## src/rtl/obf_seq_ctrl.sv

```systemverilog
// Instruction-substitution sequencer: passes fetched instructions through or
// replaces them with a multi-word sequence read from an external substitution ROM.
module obf_seq_ctrl #(
    parameter int OBF_INDEX_WIDTH = 7,
    parameter int SEQ_ADDR_WIDTH  = 9,
    parameter int SEQ_LEN_WIDTH   = 3
) (
    input  logic                                      clk,
    input  logic                                      rst_n,
    input  logic                                      en,
    input  logic                                      cfg_we,
    input  logic [OBF_INDEX_WIDTH-1:0]                cfg_idx,
    input  logic [SEQ_ADDR_WIDTH+SEQ_LEN_WIDTH:0]     cfg_data,
    input  logic                                      in_valid,
    output logic                                      in_ready,
    input  logic [31:0]                               in_insn,
    input  logic [OBF_INDEX_WIDTH-1:0]                in_idx,
    output logic                                      rom_rd,
    output logic [SEQ_ADDR_WIDTH-1:0]                 rom_addr,
    input  logic [31:0]                               rom_data,
    output logic                                      out_valid,
    input  logic                                      out_ready,
    output logic [31:0]                               out_insn,
    output logic                                      out_last,
    output logic                                      out_subst,
    output logic [15:0]                               subst_cnt,
    input  logic                                      cnt_clr
);

    localparam int DW    = 1 + SEQ_ADDR_WIDTH + SEQ_LEN_WIDTH;
    localparam int NDESC = 1 << OBF_INDEX_WIDTH;

    typedef enum logic [1:0] {
        S_IDLE,
        S_PASS,
        S_RD,
        S_EMIT
    } state_t;

    state_t                      state, state_nx;
    logic [DW-1:0]               desc [NDESC];
    logic [DW-1:0]               desc_rd;
    logic                        rd_en;
    logic [SEQ_ADDR_WIDTH-1:0]   rd_base;
    logic [SEQ_LEN_WIDTH-1:0]    rd_lenm1;
    logic [31:0]                 insn_q;
    logic [SEQ_ADDR_WIDTH-1:0]   base_q;
    logic [SEQ_LEN_WIDTH-1:0]    lenm1_q;
    logic [SEQ_LEN_WIDTH-1:0]    cnt, cnt_inc;
    logic                        accept, go_subst, last, advance;

    // Table read is the registered (pre-write) contents, so a same-cycle cfg_we
    // to the accepted index does not affect the acceptance decision.
    assign desc_rd                      = desc[in_idx];
    assign {rd_en, rd_base, rd_lenm1}   = desc_rd;

    assign accept   = in_valid && (state == S_IDLE);
    assign go_subst = en && rd_en && (in_idx != '1);
    assign last     = (cnt == lenm1_q);
    assign advance  = (state == S_EMIT) && out_ready && !last;
    assign cnt_inc  = cnt + SEQ_LEN_WIDTH'(1);

    always_ff @(posedge clk or negedge rst_n) begin
        if (!rst_n) begin
            for (int unsigned i = 0; i < NDESC; i++) begin
                desc[i] <= '0;
            end
        end else if (cfg_we) begin
            desc[cfg_idx] <= cfg_data;
        end
    end

    always_ff @(posedge clk or negedge rst_n) begin
        if (!rst_n) begin
            state     <= S_IDLE;
            insn_q    <= '0;
            base_q    <= '0;
            lenm1_q   <= '0;
            cnt       <= '0;
            subst_cnt <= '0;
        end else begin
            state <= state_nx;
            if (accept) begin
                insn_q  <= in_insn;
                base_q  <= rd_base;
                lenm1_q <= rd_lenm1;
                cnt     <= '0;
            end else if (advance) begin
                cnt <= cnt_inc;
            end
            if (cnt_clr) begin
                subst_cnt <= '0;
            end else if (accept && go_subst && (subst_cnt != '1)) begin
                subst_cnt <= subst_cnt + 16'd1;
            end
        end
    end

    always_comb begin
        state_nx  = state;
        in_ready  = 1'b0;
        out_valid = 1'b0;
        out_insn  = '0;
        out_last  = 1'b0;
        out_subst = 1'b0;
        rom_rd    = 1'b0;
        // Address wraps naturally modulo 2^SEQ_ADDR_WIDTH.
        rom_addr  = base_q + SEQ_ADDR_WIDTH'(cnt_inc);
        unique case (state)
            S_IDLE: begin
                in_ready = 1'b1;
                if (in_valid) begin
                    state_nx = go_subst ? S_RD : S_PASS;
                end
            end
            S_PASS: begin
                out_valid = 1'b1;
                out_insn  = insn_q;
                out_last  = 1'b1;
                if (out_ready) begin
                    state_nx = S_IDLE;
                end
            end
            S_RD: begin
                rom_rd   = 1'b1;
                rom_addr = base_q;
                state_nx = S_EMIT;
            end
            S_EMIT: begin
                out_valid = 1'b1;
                out_insn  = rom_data;
                out_subst = 1'b1;
                out_last  = last;
                rom_rd    = advance;
                if (out_ready && last) begin
                    state_nx = S_IDLE;
                end
            end
            default: state_nx = S_IDLE;
        endcase
    end

endmodule
```

## config.mk

```make
export PLATFORM = ihp-sg13g2
export DESIGN_NAME = obf_seq_ctrl
export DESIGN_NICKNAME = d
export VERILOG_FILES = /design/src/rtl/obf_seq_ctrl.sv
export SDC_FILE = /design/constraint.sdc
export NUM_CORES = 2
export LEC_CHECK = 0
export ABC_AREA = 1
export BUFFER_PORTS_ARGS = -buffer_cell sg13g2_buf_1
export CORE_AREA = 22 22 518 521
export CTS_CLUSTER_SIZE = 6
export DETAILED_ROUTE_END_ITERATION = 10
export DIE_AREA = 0 0 540 543
export HOLD_SLACK_MARGIN = 0.08
export PLACE_DENSITY = 0.84
export SLEW_MARGIN = 20
export SYNTH_ARGS = -nofsm -noshare
export SYNTH_HDL_FRONTEND = slang
export SYNTH_SLANG_ARGS = --single-unit
```

## constraint.sdc

```tcl
create_clock -name clk -period 2.1 [get_ports clk]
set_clock_uncertainty 0.1 [all_clocks]
set_input_delay 0.21 -clock clk [delete_from_list [all_inputs] [get_ports clk]]
set_output_delay 0.21 -clock clk [all_outputs]
set_load 0.005 [all_outputs]
```

## ihp-sg13g2_excerpts/config.mk

```make
# Some lines of ihp-sg13g2/config.mk
# A value set with ?= is a default, which the design's own settings replace.
export DONT_USE_CELLS += \
sg13g2_lgcp_1 \
sg13g2_sighold \
sg13g2_slgcp_1 \
sg13g2_dfrbp_2
export IO_PLACER_V ?= Metal2
export IO_PLACER_H ?= Metal3
export CORE_MARGIN ?= 17.5
export PLACE_DENSITY ?= 0.65
export MIN_ROUTING_LAYER    ?= Metal2
export MAX_ROUTING_LAYER    ?= Metal5
```

## ihp-sg13g2_excerpts/tech.lef

```lef
# Some lines of ihp-sg13g2/lef/sg13g2_tech.lef
LAYER Metal2
  TYPE ROUTING ;
  DIRECTION VERTICAL ;
  PITCH 0.48 ;
  WIDTH 0.20 ;
END Metal2
LAYER Metal3
  TYPE ROUTING ;
  DIRECTION HORIZONTAL ;
  PITCH 0.42 ;
  WIDTH 0.20 ;
END Metal3
LAYER Metal4
  TYPE ROUTING ;
  DIRECTION VERTICAL ;
  PITCH 0.48 ;
  WIDTH 0.20 ;
END Metal4
LAYER Metal5
  TYPE ROUTING ;
  DIRECTION HORIZONTAL ;
  PITCH 0.42 ;
  WIDTH 0.20 ;
END Metal5
# Some lines of ihp-sg13g2/lef/sg13g2_stdcell.lef
SITE CoreSite
  CLASS CORE ;
  SIZE 0.48 BY 3.78 ;
END CoreSite
```

## ihp-sg13g2_excerpts/setRC.tcl

```tcl
# Some lines of ihp-sg13g2/setRC.tcl
# Resistance in kohm and capacitance in pF, per um of wire. Final timing uses extracted values instead.
set_layer_rc -layer Metal2 -resistance 2.53519E-03 -capacitance 1.69121E-04
set_layer_rc -layer Metal3 -resistance 1.54329E-03 -capacitance 1.82832E-04
set_layer_rc -layer Metal4 -resistance 6.31424E-04 -capacitance 1.66454E-04
set_layer_rc -layer Metal5 -resistance 6.84051E-04 -capacitance 8.57431E-05
set_wire_rc -signal -resistance 2.07259E-03 -capacitance 1.73072E-04
set_wire_rc -clock -resistance 2.48603E-03 -capacitance 1.44812E-04
```

## ihp-sg13g2_excerpts/cells.lib

```liberty
/* An excerpt, not the whole library; the values are those that the flow read. It holds, for a
   selection of cell families, the type with the most instances after synthesis. It also covers part
   of the worst setup path after synthesis. Some of that path's arcs have their delay table, with
   only the index points near the path's slews and loads. Other cells, attributes and tables are
   omitted. */
/* ihp-sg13g2/lib/sg13g2_stdcell_typ_1p20V_25C.lib */
library (sg13g2_stdcell_typ_1p20V_25C) {
  delay_model : table_lookup;
  capacitive_load_unit (1,pf);
  leakage_power_unit : "1pW";
  time_unit : "1ns";
  voltage_unit : "1V";
  input_threshold_pct_fall : 50;
  input_threshold_pct_rise : 50;
  nom_temperature : 25;
  nom_voltage : 1.2;
  output_threshold_pct_fall : 50;
  output_threshold_pct_rise : 50;
  slew_lower_threshold_pct_fall : 20;
  slew_lower_threshold_pct_rise : 20;
  slew_upper_threshold_pct_fall : 80;
  slew_upper_threshold_pct_rise : 80;
  operating_conditions (sg13g2_stdcell_typ_1p20V_25C) {
    process : 1;
    temperature : 25;
    voltage : 1.2;
  }
  lu_table_template (TIMING_DELAY_7x7ds1) {
    variable_1 : input_net_transition;
    variable_2 : total_output_net_capacitance;
  }
  cell (sg13g2_buf_1) {
    area : 7.2576;
    cell_leakage_power : 110.317;
    pin (X) {
      direction : "output";
      function : "A";
    }
    pin (A) {
      direction : "input";
      capacitance : 0.00226339;
    }
  }
  cell (sg13g2_buf_16) {
    area : 45.36;
    pin (X) {
      direction : "output";
      function : "A";
      timing () {
        related_pin : "A";
        timing_sense : positive_unate;
        timing_type : combinational;
        cell_fall (TIMING_DELAY_7x7ds1) {
          index_1 ("0.0186, 0.0966, 0.174");
          index_2 ("0.001, 0.3744, 0.624");
          values ( \
            "0.0631229, 0.12956, 0.165312", \
            "0.100157, 0.167888, 0.203552", \
            "0.124746, 0.194519, 0.230303" \
          );
        }
      }
    }
    pin (A) {
      direction : "input";
      capacitance : 0.0170499;
    }
  }
  cell (sg13g2_dfrbpq_1) {
    area : 48.9888;
    cell_leakage_power : 510.516;
    pin (Q) {
      direction : "output";
      function : "IQ";
      timing () {
        related_pin : "CLK";
        timing_sense : non_unate;
        timing_type : rising_edge;
        cell_rise (TIMING_DELAY_7x7ds1) {
          index_1 ("0.0186, 0.0966, 0.174");
          index_2 ("0.001, 0.0234");
          values ( \
            "0.156312, 0.221556", \
            "0.193883, 0.259702", \
            "0.219552, 0.28525" \
          );
        }
      }
    }
    pin (CLK) {
      direction : "input";
      capacitance : 0.00276968;
    }
    pin (D) {
      direction : "input";
      capacitance : 0.00141962;
    }
    pin (RESET_B) {
      direction : "input";
      capacitance : 0.00508666;
    }
    ff (IQ,IQN) {
      clear : "RESET_B'";
      clocked_on : "CLK";
      next_state : "D";
    }
  }
  cell (sg13g2_nand2_1) {
    area : 7.2576;
    cell_leakage_power : 81.2456;
    pin (Y) {
      direction : "output";
      function : "!(A*B)";
    }
    pin (A) {
      direction : "input";
      capacitance : 0.00288593;
    }
    pin (B) {
      direction : "input";
      capacitance : 0.00297812;
    }
  }
  cell (sg13g2_nand2_2) {
    area : 10.8864;
    pin (Y) {
      direction : "output";
      function : "!(A*B)";
      timing () {
        related_pin : "B";
        timing_sense : negative_unate;
        timing_type : combinational;
        cell_fall (TIMING_DELAY_7x7ds1) {
          index_1 ("0.0186, 0.0966, 0.174");
          index_2 ("0.001, 0.0468, 0.078");
          values ( \
            "0.0335398, 0.133185, 0.199677", \
            "0.0573555, 0.170153, 0.237361", \
            "0.0707263, 0.201703, 0.271956" \
          );
        }
      }
    }
    pin (A) {
      direction : "input";
      capacitance : 0.00559162;
    }
    pin (B) {
      direction : "input";
      capacitance : 0.00571313;
    }
  }
  cell (sg13g2_nor3_2) {
    area : 16.3296;
    pin (Y) {
      direction : "output";
      function : "!(A+B+C)";
      timing () {
        related_pin : "C";
        timing_sense : negative_unate;
        timing_type : combinational;
        cell_rise (TIMING_DELAY_7x7ds1) {
          index_1 ("0.0186, 0.0966");
          index_2 ("0.001, 0.0468");
          values ( \
            "0.0462979, 0.253526", \
            "0.0695274, 0.282839" \
          );
        }
      }
    }
    pin (A) {
      direction : "input";
      capacitance : 0.00575969;
    }
    pin (B) {
      direction : "input";
      capacitance : 0.0057518;
    }
    pin (C) {
      direction : "input";
      capacitance : 0.00557185;
    }
  }
  cell (sg13g2_o21ai_1) {
    area : 9.072;
    cell_leakage_power : 126.64;
    pin (Y) {
      direction : "output";
      function : "!((A1+A2)*B1)";
    }
    pin (A1) {
      direction : "input";
      capacitance : 0.00337155;
    }
    pin (A2) {
      direction : "input";
      capacitance : 0.0033406;
    }
    pin (B1) {
      direction : "input";
      capacitance : 0.00320963;
    }
  }
}
```

Yosys cells after proc, flatten, opt, wreduce, memory -nomap -nowiden. Cells that the tools add are included.

Word-level logic and storage cells: 188. Bits in registers: 1729. Bits of input ports: 98.

$lt $le $gt $ge: 3. Equal/unequal tests: 9. Reduce and logical (&&, ||, !) cells: 15. Add/sub/neg operators: 3. Bitwise logic cells: 2. Mux-type cells: 22.

Operators by type and width (number): $bwmux W1664 (1); $bmux W13 S7 (1); $demux W13 S7 (1); $pmux W32 S2 (1); $mux W13 (3); $mux W16 (2); $add A16 B1 Y16 const B (1); $ge A8 B8 Y1 const B (2); $ne A16 B16 Y1 const B (1); $not A7 Y8 (2); $add A9 B3 Y9 (1); $logic_and A1 B1 Y1 (9); $mux W9 (1); $lt A8 B1 Y1 const B (1); $mux W2 (4); $pmux W2 S4 (1); $ne A7 B7 Y1 const B (1); $mux W3 (2); $eq A2 B2 Y1 const B (2); $ne A2 B2 Y1 const B (2); $pmux W1 S2 (2); $reduce_bool A2 Y1 (2); $add A3 B1 Y3 const B (1); $eq A3 B3 Y1 (1); 7 further kinds (9).

Depth between registers and ports, before layout.
Depth in word-level cells: 10. Depth in mapped cells: 22.

Worst setup path before layout. No wires, ideal clock.

Path kind: register to register. Start: reg subst_cnt[0]. End: reg subst_cnt[10]. Arrival: 1.602 ns. Data required time: 1.882 ns. Setup time: 0.118 ns. Stages on the path, launching flop included: 18. Path slack: 0.280 ns. Cells stage by stage: dfrbpq_1 > buf_8 > nand2_2 > nor3_2 > nand4_1 > buf_4 > nor3_2 > nand4_1 > buf_4 > nor3_2 > nand3_1 > nand3_1 > buf_8 > nand2_2 > buf_8 > buf_16 > nand2_2 > nand2_2.

Cells in the longest elaborated chain, start to end: 3.

RTL lines: start, declared (RTL line 26) `output logic [15:0] subst_cnt,`; start signal, assigned (RTL line 94) `subst_cnt <= subst_cnt + 16'd1;`; $add A16 B1 Y16 / $ne A16 B16 Y1 (equally long branches) (RTL line 94, 93); $mux W16 / $logic_and A1 B1 Y1 (equally long branches) (RTL line 93) `end else if (accept && go_subst && (subst_cnt != '1)) begin`; $mux W16 / $reduce_bool A2 Y1 (equally long branches).

Parallel ways exist; a longest one is shown, timed or not. The select of a mux whose other input is x is not followed. A chain may end at the register's enable or synchronous reset.

Worst setup path in the final report.
Start: reg base_q[1]. End: out rom_addr[7].

Cells in the longest elaborated chain, start to end: 2.

RTL lines: start, declared (RTL line 47) `logic [SEQ_ADDR_WIDTH-1:0] base_q;`; start signal, assigned (RTL line 85) `base_q <= rd_base;`; $add A9 B3 Y9 (RTL line 108) `rom_addr = base_q + SEQ_ADDR_WIDTH'(cnt_inc);`; $mux W9 (RTL line 109) `unique case (state)`; end, declared (RTL line 19) `output logic [SEQ_ADDR_WIDTH-1:0] rom_addr,`.

Every way passes these cells.

The excerpt's cells in the synthesized netlist.
Cells by type: o21ai_1 (number 2206, total area 20012.8 µm²); nand2_1 (number 1928, total area 13992.7 µm²); dfrbpq_1 (number 1729, total area 84701.6 µm²); buf_1 (number 743, total area 5392.4 µm²); nand2_2 (number 22, total area 239.5 µm²); nor3_2 (number 3, total area 49.0 µm²); buf_16 (number 1, total area 45.4 µm²); types not in the excerpt (21) (number 3096, total area 27234.4 µm²); total (number 9728, total area 151667.8 µm²).

Cell delays on the worst setup path before layout. No wires, ideal clock.

Path kind: register to register. Clock arrival at the launching flip-flop: 0.0000 ns.

Arcs: dfrbpq_1 (arc CLK to Q, transitions rise to rise, slew at the input 0.0000 ns, load capacitance 0.0137 pF, arc delay 0.1843 ns, output arrival 0.1843 ns); buf_8 (arc A to X, transitions rise to rise, slew at the input 0.0659 ns, load capacitance 0.0151 pF, arc delay 0.0844 ns, output arrival 0.2687 ns); nand2_2 (arc B to Y, transitions rise to fall, slew at the input 0.0234 ns, load capacitance 0.0111 pF, arc delay 0.0571 ns, output arrival 0.3257 ns); nor3_2 (arc C to Y, transitions fall to rise, slew at the input 0.0547 ns, load capacitance 0.0118 pF, arc delay 0.1067 ns, output arrival 0.4325 ns); nand4_1 (arc A to Y, transitions rise to fall, slew at the input 0.1138 ns, load capacitance 0.0036 pF, arc delay 0.1089 ns, output arrival 0.5414 ns); buf_4 (arc A to X, transitions fall to fall, slew at the input 0.0908 ns, load capacitance 0.0111 pF, arc delay 0.1041 ns, output arrival 0.6455 ns); nor3_2 (arc C to Y, transitions fall to rise, slew at the input 0.0262 ns, load capacitance 0.0118 pF, arc delay 0.0977 ns, output arrival 0.7432 ns); nand4_1 (arc A to Y, transitions rise to fall, slew at the input 0.1104 ns, load capacitance 0.0036 pF, arc delay 0.1080 ns, output arrival 0.8513 ns); buf_4 (arc A to X, transitions fall to fall, slew at the input 0.0902 ns, load capacitance 0.0111 pF, arc delay 0.1039 ns, output arrival 0.9551 ns); nor3_2 (arc C to Y, transitions fall to rise, slew at the input 0.0261 ns, load capacitance 0.0124 pF, arc delay 0.1002 ns, output arrival 1.0553 ns); nand3_1 (arc A to Y, transitions rise to fall, slew at the input 0.1138 ns, load capacitance 0.0058 pF, arc delay 0.1057 ns, output arrival 1.1610 ns); nand3_1 (arc B to Y, transitions fall to rise, slew at the input 0.0868 ns, load capacitance 0.0087 pF, arc delay 0.0802 ns, output arrival 1.2413 ns); buf_8 (arc A to X, transitions rise to rise, slew at the input 0.0638 ns, load capacitance 0.0319 pF, arc delay 0.0900 ns, output arrival 1.3312 ns); nand2_2 (arc A to Y, transitions rise to fall, slew at the input 0.0312 ns, load capacitance 0.0084 pF, arc delay 0.0480 ns, output arrival 1.3792 ns); buf_8 (arc A to X, transitions fall to fall, slew at the input 0.0402 ns, load capacitance 0.0310 pF, arc delay 0.0840 ns, output arrival 1.4632 ns); buf_16 (arc A to X, transitions fall to fall, slew at the input 0.0278 ns, load capacitance 0.0550 pF, arc delay 0.0771 ns, output arrival 1.5403 ns); nand2_2 (arc A to Y, transitions fall to rise, slew at the input 0.0265 ns, load capacitance 0.0057 pF, arc delay 0.0293 ns, output arrival 1.5696 ns); nand2_2 (arc A to Y, transitions rise to fall, slew at the input 0.0316 ns, load capacitance 0.0014 pF, arc delay 0.0322 ns, output arrival 1.6019 ns).

Arrival: 1.6019 ns. Data required time: 1.8817 ns. Path slack: 0.2799 ns.

==> flow_summary.yaml <==
clocking:
  cts_tree: "done"
  cts.sinks: 1729
  clk_path_buf_depth: 4
  htree_levels: 6
  clockRootBuffer: "buf_16"
  clock_latency_ns: 0.46
  numCtsBuffers: 370
  path_clk_slew_ns: 0.03
worst_setup_path:
  reg2regPathDepth: 14
  critPathArrivalTime_ns: 2.29
  path_class: "reg2out"
  reg2reg_from: "subst_cnt[0]"
  r2r_end: "subst_cnt[6]"
  end_kind: "output pin"
  crit_required_ns: 1.79
  startpoint: "base_q[1]"
  cp_max_fo: 2
  reg2reg_setup_slack_ns: -0.10
  cp-start-kind: "register"
logic_synthesis:
  ys_types: 28
  postSynthAreaPerCell_um2: 15.6
  syn_area_um2: 152000
  synth_seq_cells: 1729
  yosysSeqAreaShare: 0.558
  ys.flop_type: "dfrbpq_1"
  synthCells: 9728
  synthTopCellsByArea: "dfrbpq_1 56%, o21ai_1 13%, nand2_1 9.2%"
  synth.largest_area_cell: "dfrbpq_1"
  synth_top_area_frac: 0.558
  synth_nets: 9826
  yosysWarnings: 1
floorplan:
  tap_cells: 0
  die_area_um2: 293000
  die_x_um: 540
  pin_count: 160
  start_util: 0.618
  core_um2: 246000
  num_rows: 131
  die_h_um: 543
detailed_routing:
  postRouteAntennaNets: 0
  drt-initial-drc-count: 9313
  first_pass_iters: 5
  viasPerCell: 7.53
  drc_errors: 0
  routed_wl_um: 429000
  vias: 86100
  wl_per_cell_um: 37.5
placement:
  placed_area_um2: 163000
  port_buffers: 159
  pre_cts_ws_ns: -0.874
  gp_congestion: 0.529
  dp_hpwl_um: 283000
sta:
  drv_fanout: 3
  worst_slack_ns: -0.500
  hold-worst-slack_ns: 0.184
  period_minus_slack_ns: 2.60
  drv_slew: 0
  post-route-period-util: 1.24
  max_freq_mhz: 385
  maxSlewHeadroom: 0.740
  final_hold_viol_count: 0
  rsz0062_at_grt: "yes"
  setup_violations: 31
  tightest_slew_ns: 0.652
global_routing:
  grt_first_pass_wirelength_um: 620000
  grt_overflow: 0
  grt_pass1_vias: 78600
  grt_usage: 0.178
  grt_antenna_before_repair: 1
  grt_max_degree: 17
run:
  maxCapViolCount: 0
run_status:
  failed_checks: "fanout limit, setup timing"
  status: "complete, but fails checks"
worst_hold_path:
  min_from: "desc[1601]"
  worstHoldEndpoint: "desc[1601]"
  holdPathStages: 2
  hold_path.class: "reg2reg"
final_layout:
  syn_to_final_growth_pct: 20.6
  nNetsFinal: 11500
  design_area_um2: 183000
  layout-drive-gt1-share: 0.0977
pwr:
  ir_worst_vdd_mv: 29.6
  power_density_nw_per_um2: 536
  total_leakage_power_nw: 5650
-- cell type report --
type	count	area, µm²
flip-flops and latches	1729	84700
fillers	8827	62600
multi-input cells	6515	56300
repair buffers	2306	21000
clock buffers	401	18200
inverters	484	2660
clock inverters	2	16.3
diodes	2	10.9
-- stage by stage --
stage / setup TNS [ns] / power [mW] / utilization / cells
CTS: -2.00 / 96.8 / 0.744 / 11400
global placement: -15.24 / 56.8 / 0.664 / 10900
finish: -4.09 / 98.0 / 0.745 / 11400
detailed placement: -22.33 / 57.2 / 0.664 / 10900
floorplan: 0 / 53.7 / - / 9728
global route: -6.34 / 99.6 / 0.745 / 11400
-- layout by cell type, fill, tap and decap left out, types with 88 or more instances in the layout --
cell / n
a21oi_1: 555
a22oi_1: 88
buf_1: 1579
buf_16: 406
buf_2: 409
buf_4: 132
buf_8: 105
dfrbpq_1: 1722
inv_1: 478
nand2_1: 1914
nand2b_1: 675
nand3_1: 668
nor2_1: 108
o21ai_1: 2206
-- power by group --
part,total (mW),internal [mW],switching (mW)
registers,49.8,48.6,1.19
clock network,39.9,27.7,12.1
logic,8.33,3.00,5.33
-- synthesized netlist by cell type, drive strengths merged (6+ instances only) --
cell type  number
o21ai        2206
nand2        1950
dfrbpq       1729
buf          1000
nand2b        675
nand3         668
a21oi         558
inv           484
nor2          113
a22oi          88
a21o           81
nand4          54
nor2b          42
nor3           42
xnor2          11
nand3b          9
nor4            7
mux2            6
-- repair_timing --
action,4_1_cts,5_1_grt
pin swaps,17,28
gates resized for setup,21,44
endpoints found under the hold margin,69,0
setup endpoints to repair,33,60
setup buffers,18,24
hold buffers,76,0
-- state kept, by name, summed over array words and instances, names as in the netlist --
name       flops
lenm1_q        3
desc        1664
cnt            3
subst_cnt     16
base_q         9
state          2
insn_q        32
-- layer usage --
metal | up-vias | GRT usage | wire length, µm
Metal1 | 37100 | - | -
Metal2 | 40600 | 0.434 | 186000
Metal3 | 7956 | 0.260 | 174000
Metal4 | 365 | 0.0358 | 65800
Metal5 | - | 0.00148 | 3400
-- cell families after synthesis --
family / after synthesis / synth area share
compound gates: 2937 / 0.179
flops: 1729 / 0.558
buf+inv: 1484 / 0.0710
simple gates: 3560 / 0.190
xor+xnor: 12 / 0.00115
mux: 6 / 0.000718
-- worst max path at each step --
stage / cells past startpoint / slack, ns / end
finish: 14 / -0.50 / rom_addr[7]
CTS: 14 / -0.46 / rom_addr[8]
floorplan: 17 / 0.28 / subst_cnt[10]
detailed placement: 21 / -0.87 / subst_cnt[3]
global placement: 16 / -0.62 / base_q[1]
global route: 14 / -0.70 / rom_addr[7]
-- worst max-delay path: stages (launching register included) --
cell and delay, ns:
dfrbpq_2 0.24, inv_1 0.11, xnor2_1 0.14, nor2b_2 0.10
a21oi_2 0.07, nor2_2 0.07, a21oi_2 0.05, nor2_2 0.12
nand2_2 0.08, nor2_2 0.11, nand2_2 0.12, nor2_2 0.10
buf_1 0.10, xnor2_1 0.26, buf_1 0.16
Power figures use the tool's default switching activity.
